===== config.mk =====
export PLATFORM = asap7
export DESIGN_NAME = life_loader
export DESIGN_NICKNAME = d
export VERILOG_FILES = /design/src/rtl/life_loader.sv
export SDC_FILE = /design/constraint.sdc
export NUM_CORES = 1
export LEC_CHECK = 0
export BUFFER_PORTS_ARGS = -buffer_cell BUFx2_ASAP7_75t_R
export CAP_MARGIN = 20
export CORE_MARGIN = 1.2
export CORE_UTILIZATION = 55
export CORNER = WC
export CTS_CLUSTER_DIAMETER = 30
export DETAILED_ROUTE_END_ITERATION = 10
export MAX_ROUTING_LAYER = M5
export PLACE_DENSITY = 0.84
export SLEW_MARGIN = 20
export SYNTH_ARGS = -nofsm -noshare
export SYNTH_HDL_FRONTEND = slang
export SYNTH_SLANG_ARGS = --single-unit

===== constraint.sdc =====
# times in ps, capacitances in fF
create_clock -name clk -period 1104 [get_ports clk]
set_input_delay 220.8 -clock clk [delete_from_list [all_inputs] [get_ports clk]]
set_output_delay 220.8 -clock clk [all_outputs]
set_load 1 [all_outputs]

===== src/rtl/life_loader.sv =====
// life_loader: turns UART bytes into a serial seed stream for the Life torus, sequences
// generation steps and dumps each generation to text video RAM. Optional macro LIFE_STATS_EN.
module life_loader #(
  parameter int          TORUS_WIDTH  = 32,
  parameter int          TORUS_HEIGHT = 16,
  parameter int          STEP_FRAMES  = 20,
  parameter int          COL_OFFSET   = 4,
  parameter int          ROW_SHIFT    = 7,
  parameter logic [15:0] CHAR_LIVE    = 16'h4f2a,
  parameter logic [15:0] CHAR_DEAD    = 16'h1f30
) (
  input  logic        clk,
  input  logic        rst_n,
  input  logic [7:0]  rx_byte,
  input  logic        rx_ready,
  input  logic        vsync,
  input  logic        load_n,
  input  logic        pause_n,
  input  logic        step_n,
  input  logic        torus_last,
  output logic        seed,
  output logic        seed_ena,
  output logic        life_step,
  output logic [15:0] wdata,
  output logic [12:0] waddr,
  output logic        wr,
  output logic        busy,
  output logic        rx_overrun,
  output logic [15:0] gen_count,
  output logic [15:0] pop_count
);

  localparam int N     = TORUS_WIDTH * TORUS_HEIGHT;
  localparam int IDX_W = $clog2(N);
  localparam int COL_W = $clog2(TORUS_WIDTH);
  localparam int FR_W  = (STEP_FRAMES > 1) ? $clog2(STEP_FRAMES) : 1;
  localparam logic [IDX_W-1:0] CELL_LAST  = IDX_W'(N - 1);
  localparam logic [COL_W-1:0] COL_LAST   = COL_W'(TORUS_WIDTH - 1);
  localparam logic [FR_W-1:0]  FRAME_LAST = FR_W'(STEP_FRAMES - 1);

  typedef enum logic [2:0] {S_IDLE, S_LOAD, S_PAD, S_STEP, S_DUMP} state_t;

  state_t           state_reg, state_next;
  logic [2:0]       vsync_sync_reg, rx_sync_reg;
  logic [2:0]       btn_sh_reg [3];
  logic [2:0]       btn_pins;
  logic [FR_W-1:0]  frame_reg;
  logic [7:0]       hold_reg;
  logic             hold_full_reg;
  logic             overrun_reg;
  logic [IDX_W-1:0] cell_reg, cell_next;
  logic             pad_board_reg, pad_board_next;

  logic vs_rise, rx_rise, load_f, pause_f, step_press, due;
  logic emit, emit_val, consume, clear, dump, capture;
  logic cell_last, col_last;
  logic [COL_W-1:0] col;
  logic [12:0] row_a, col_a;

  always_ff @(posedge clk or negedge rst_n) begin
    if (!rst_n) begin
      vsync_sync_reg <= '0;
      rx_sync_reg    <= '0;
    end else begin
      vsync_sync_reg <= {vsync_sync_reg[1:0], vsync};
      rx_sync_reg    <= {rx_sync_reg[1:0], rx_ready};
    end
  end

  assign vs_rise = vsync_sync_reg[1] & ~vsync_sync_reg[2];
  assign rx_rise = rx_sync_reg[1] & ~rx_sync_reg[2];

  // Buttons are debounced by sampling once per frame: index 0 load, 1 pause, 2 step.
  assign btn_pins = {step_n, pause_n, load_n};
  generate
    for (genvar gi = 0; gi < 3; gi++) begin : g_btn
      always_ff @(posedge clk or negedge rst_n) begin
        if (!rst_n)
          btn_sh_reg[gi] <= 3'b111;
        else if (vs_rise)
          btn_sh_reg[gi] <= {btn_sh_reg[gi][1:0], btn_pins[gi]};
      end
    end
  endgenerate

  assign load_f     = btn_sh_reg[0][2];
  assign pause_f    = btn_sh_reg[1][2];
  assign step_press = vs_rise & btn_sh_reg[2][2] & ~btn_sh_reg[2][1];
  assign due        = vs_rise && (frame_reg == FRAME_LAST);

  always_ff @(posedge clk or negedge rst_n) begin
    if (!rst_n)
      frame_reg <= '0;
    else if (vs_rise)
      frame_reg <= (frame_reg == FRAME_LAST) ? '0 : frame_reg + FR_W'(1);
  end

  assign col       = cell_reg[COL_W-1:0];
  assign col_last  = (col == COL_LAST);
  assign cell_last = (cell_reg == CELL_LAST);
  assign dump      = (state_reg == S_DUMP);

  always_comb begin
    state_next     = state_reg;
    pad_board_next = pad_board_reg;
    emit           = 1'b0;
    emit_val       = 1'b0;
    consume        = 1'b0;
    clear          = 1'b0;
    case (state_reg)
      S_LOAD: begin
        if (hold_full_reg) begin
          consume = 1'b1;
          case (hold_reg)
            8'h2A: begin emit = 1'b1; emit_val = 1'b1; end
            8'h2D: emit = 1'b1;
            8'h0A: if (col != '0) begin
              state_next     = S_PAD;
              pad_board_next = 1'b0;
            end
            8'h21: if (cell_reg != '0) begin
              state_next     = S_PAD;
              pad_board_next = 1'b1;
            end
            default: ;
          endcase
        end else if (load_f) begin
          state_next = S_IDLE;
        end
      end
      S_PAD: begin
        emit = 1'b1;
        if (pad_board_reg ? cell_last : col_last)
          state_next = S_LOAD;
      end
      S_IDLE: begin
        if (!load_f) begin
          state_next = S_LOAD;
          clear      = 1'b1;
        end else if ((due && pause_f) || (step_press && !pause_f)) begin
          state_next = S_STEP;
        end
      end
      S_STEP: state_next = S_DUMP;
      S_DUMP: if (cell_last) state_next = S_IDLE;
      default: state_next = S_IDLE;
    endcase
  end

  // The same cell counter addresses loading and the full-torus dump.
  always_comb begin
    cell_next = cell_reg;
    if (clear || state_reg == S_STEP)
      cell_next = '0;
    else if (emit || dump)
      cell_next = cell_reg + IDX_W'(1);
  end

  always_ff @(posedge clk or negedge rst_n) begin
    if (!rst_n) begin
      state_reg     <= S_IDLE;
      cell_reg      <= '0;
      pad_board_reg <= 1'b0;
    end else begin
      state_reg     <= state_next;
      cell_reg      <= cell_next;
      pad_board_reg <= pad_board_next;
    end
  end

  assign capture = rx_rise && (state_reg == S_LOAD || state_reg == S_PAD);

  always_ff @(posedge clk or negedge rst_n) begin
    if (!rst_n) begin
      hold_reg      <= '0;
      hold_full_reg <= 1'b0;
      overrun_reg   <= 1'b0;
    end else begin
      if (capture && (!hold_full_reg || consume)) begin
        hold_reg      <= rx_byte;
        hold_full_reg <= 1'b1;
      end else if (consume) begin
        hold_full_reg <= 1'b0;
      end
      if (clear)
        overrun_reg <= 1'b0;
      else if (capture && hold_full_reg && !consume)
        overrun_reg <= 1'b1;
    end
  end

  assign row_a     = 13'(cell_reg >> COL_W);
  assign col_a     = 13'(col);
  assign waddr     = (row_a << ROW_SHIFT) + col_a + 13'(COL_OFFSET);
  assign seed_ena  = emit | dump;
  assign seed      = dump ? torus_last : emit_val;
  assign wr        = seed_ena;
  assign wdata     = seed ? CHAR_LIVE : CHAR_DEAD;
  assign life_step = (state_reg == S_STEP);
  assign busy      = (state_reg == S_PAD) || (state_reg == S_STEP) || dump;
  assign rx_overrun = overrun_reg;

`ifdef LIFE_STATS_EN
  logic [15:0] gen_reg, pop_reg, pop_acc_reg;

  always_ff @(posedge clk or negedge rst_n) begin
    if (!rst_n) begin
      gen_reg     <= '0;
      pop_reg     <= '0;
      pop_acc_reg <= '0;
    end else if (clear) begin
      gen_reg <= '0;
      pop_reg <= '0;
    end else if (state_reg == S_STEP) begin
      gen_reg     <= gen_reg + 16'd1;
      pop_acc_reg <= '0;
    end else if (dump) begin
      pop_acc_reg <= pop_acc_reg + 16'(torus_last);
      if (cell_last)
        pop_reg <= pop_acc_reg + 16'(torus_last);
    end
  end

  assign gen_count = gen_reg;
  assign pop_count = pop_reg;
`else
  assign gen_count = 16'd0;
  assign pop_count = 16'd0;
`endif

endmodule


==> summary.md <==
| Metric | Value |
|---|---|
| CTS clk-pin slew, worst paths | 53 ps |
| Flops & latches, synth | between 40 and 50 |
| Rows | 30 |
| Critical setup path kind | flip-flop to primary output |
| Average vias per placed instance | approximately 6 |
| Initial core utilization | between 50 and 60% |
| Max Slew Vio Count | 0 |
| Crit. End Element | primary output |
| H-tree Lvls | 2 |
| Final net count | 373 |
| Yosys warns | 1 |
| Place WS | 488 ps |
| Remaining antenna violation count after routing | 0 |
| Largest net degree at the start of global routing | 28 |
| Fraction of layout cells with a size suffix above 1 | around a quarter |
| DR DRC count | 0 |
| Critical path arrival | between 400 and 500 ps |
| Gr ovfl total | 0 |
| Area of the multi-input gates | 15.3 sq um |
| Fill cells | 392 |
| First-pass iteration count of the detailed router | 4 |
| CP required | 883 ps |
| Final HPWL from detailed placement | approximately 510 um |
| Post-CTS Resized | 0 |
| Routed len/inst | ~1.5 um |
| Die Width | roughly 11 um |
| PortBufs | 36 |
| Fin crit share | about two thirds |
| Hold buffers post-CTS | 0 |
| I/O Pins | 83 |
| Setup violators final | 0 |
| Antenna cells | 0 |
| Clock Skew | around 9.6 ps |
| Fmax | ~1400 MHz |
| CTS tree | built |
| Core area | between 60 and 70 sq um |
| Hold WC Path Type | flip-flop to flip-flop |
| Status | completed |
| Number of buffers added for setup after CTS | 0 |
| CTS Sinks | 43 |
| Routed WL | about 640 um |
| Area Growth Syn to Fin | 9.13% |
| Unrepaired setup endpoints after global routing | false |
| Max Cap Viol | 0 |
| Root Buffer | BUFx2 |
| Synth cell types | 34 |
| Post-synthesis sequential area ratio | a little over two fifths |
| Num CTS Buffers | 5 |
| Area of the mapped netlist | 38.5 sq um |
| Final hold vios | 0 |
| Most common cell after layout, fill and taps aside | TIEHIx1 |
| Total power | around 0.14 mW |
| Final WS setup | between 300 and 400 ps |
| Worst-Skew Late Latency | approximately 81 ps |
| Sequential cell area | ~16 sq um |
| Vias in the first global route | approximately 2.4k |
| Die H | approximately 11 um |
| Slew HR | between 30 and 40% |
| Setup Total Neg Slack | 0 ps |
| CP Max Fanout | 9 |
| Mean Syn Cell Area | about 0.13 sq um |
| Vias | 2,526 |
| Leak Pwr | 364 nW |
| First-pass GRT wire length | 1.04 mm |
| FFs w/ async S/R, synth | between 90% and 100% |
| Power per cell area | approximately 3400 nW/um^2 |
| Final min period | around 720 ps |
| Clock buffer depth | 2 |
| Maximum VDD drop | approximately 0.00083 V |
| Iter 0 DRT Violations | 50 |
| GPL Wtd Cong | 0.626 |
| Slew at the pin with the worst max-slew slack | approximately 200 ps |
| Top FF cell, synth | DFFASRHQNx1 |
| Post-Syn Instances | roughly 300 |
| CP Launch Type | flip-flop |
| Die area | 116 sq um |
| Total GRT Usage | 9.05% |
| Most frequent cells in the layout | 48 x TIEHIx1, 43 x DFFASRHQNx1, 43 x BUFx2 |
| Minimum hold slack | between 60 and 70 ps |
-- report_power, final --
part,leakage [nW],switching (mW),total (mW),internal (mW)
Combinational,256,0.0329,0.0671,0.0339
Sequential,101,0.0134,0.0600,0.0465
Clock,6.72,0.0109,0.0155,0.00464
-- synthesized netlist by cell type, drive strengths merged (4+ instances only) --
| cell type | number | area [sq um] |
|---|---|---|
| AND2 | 6 | 0.525 |
| OA21 | 13 | 1.33 |
| OR4 | 6 | 0.612 |
| DFFASRHQN | 43 | 16.3 |
| AND3 | 18 | 1.57 |
| NOR2 | 9 | 0.787 |
| AND5 | 4 | 0.467 |
| OR2 | 7 | 0.612 |
| OR3 | 9 | 0.787 |
| INV | 34 | 1.59 |
| XNOR2 | 4 | 0.642 |
| AOI21 | 11 | 1.28 |
| NAND2 | 16 | 1.40 |
| OA211 | 5 | 0.583 |
| BUF | 69 | 5.25 |
| AO21 | 15 | 1.33 |
| AND4 | 9 | 0.933 |
-- path summary, 6_finish.rpt --
| check | endpoint | start | slack (ps) | depth (start not counted) |
|---|---|---|---|---|
| max | wr | state_reg[0] | 387 | 6 |
| max reg2reg | state_reg[1] | vsync_sync_reg[2] | 610 | 6 |
| min reg2reg | rx_sync_reg[1] | rx_sync_reg[0] | 66 | 1 |
| min | rx_sync_reg[1] | rx_sync_reg[0] | 66 | 1 |
| max in group asynchronous | btn_sh_reg[6] | rst_n | 740 | 2 |
| min in group asynchronous | cell_reg[2] | rst_n | 141 | 1 |
-- per-layer routing --
layer / global-route usage [%] / up-vias / routed length (um)
M1: - / 959 / -
M2: 14.9 / 1350 / 225
M3: 13.3 / 172 / 293
M4: 2.78 / 45 / 78
M5: 3.22 / 0 / 46
M6: - / 0 / 0
M7: - / - / 0
-- per-stage QoR --
step | std cells | util (%) | instance area [sq um]
floorplan | 382 | - | 42.3
CTS | 417 | 62.4 | 42.0
global placement | 410 | 61.6 | 41.5
finish | 417 | 62.4 | 42.0
global route | 417 | 62.4 | 42.0
detailed placement | 410 | 61.6 | 41.5
-- logic make-up after synthesis --
family                    Yosys count  share of synthesized area (%)
AOI/OAI and AO/OA                  54                           15.9
xor gates and xnor gates            6                           2.50
buffers and inverters             103                           17.8
other                               2                          0.227
and+or+nand+nor                    87                           21.3
DFF                                43                           42.3
-- critical path: stages (launching register included) --
cell	delay, ps
DFFASRHQNx1	147
INVx2	44
AND4x2	77
AND2x2	41
AOI21x1	38
INVx3	33
BUFx2	36
-- cell type report --
| class | count | area share, % |
|---|---|---|
| flip-flops and latches | 43 | 38.8 |
| multi-input cells | 147 | 36.3 |
| tie cells | 89 | 9.27 |
| repair buffers | 37 | 6.42 |
| well taps | 60 | 4.17 |
| inverters | 34 | 3.78 |
| clock buffers | 6 | 1.04 |
| clock inverters | 1 | 0.174 |
(Power assumes the default switching activity.)
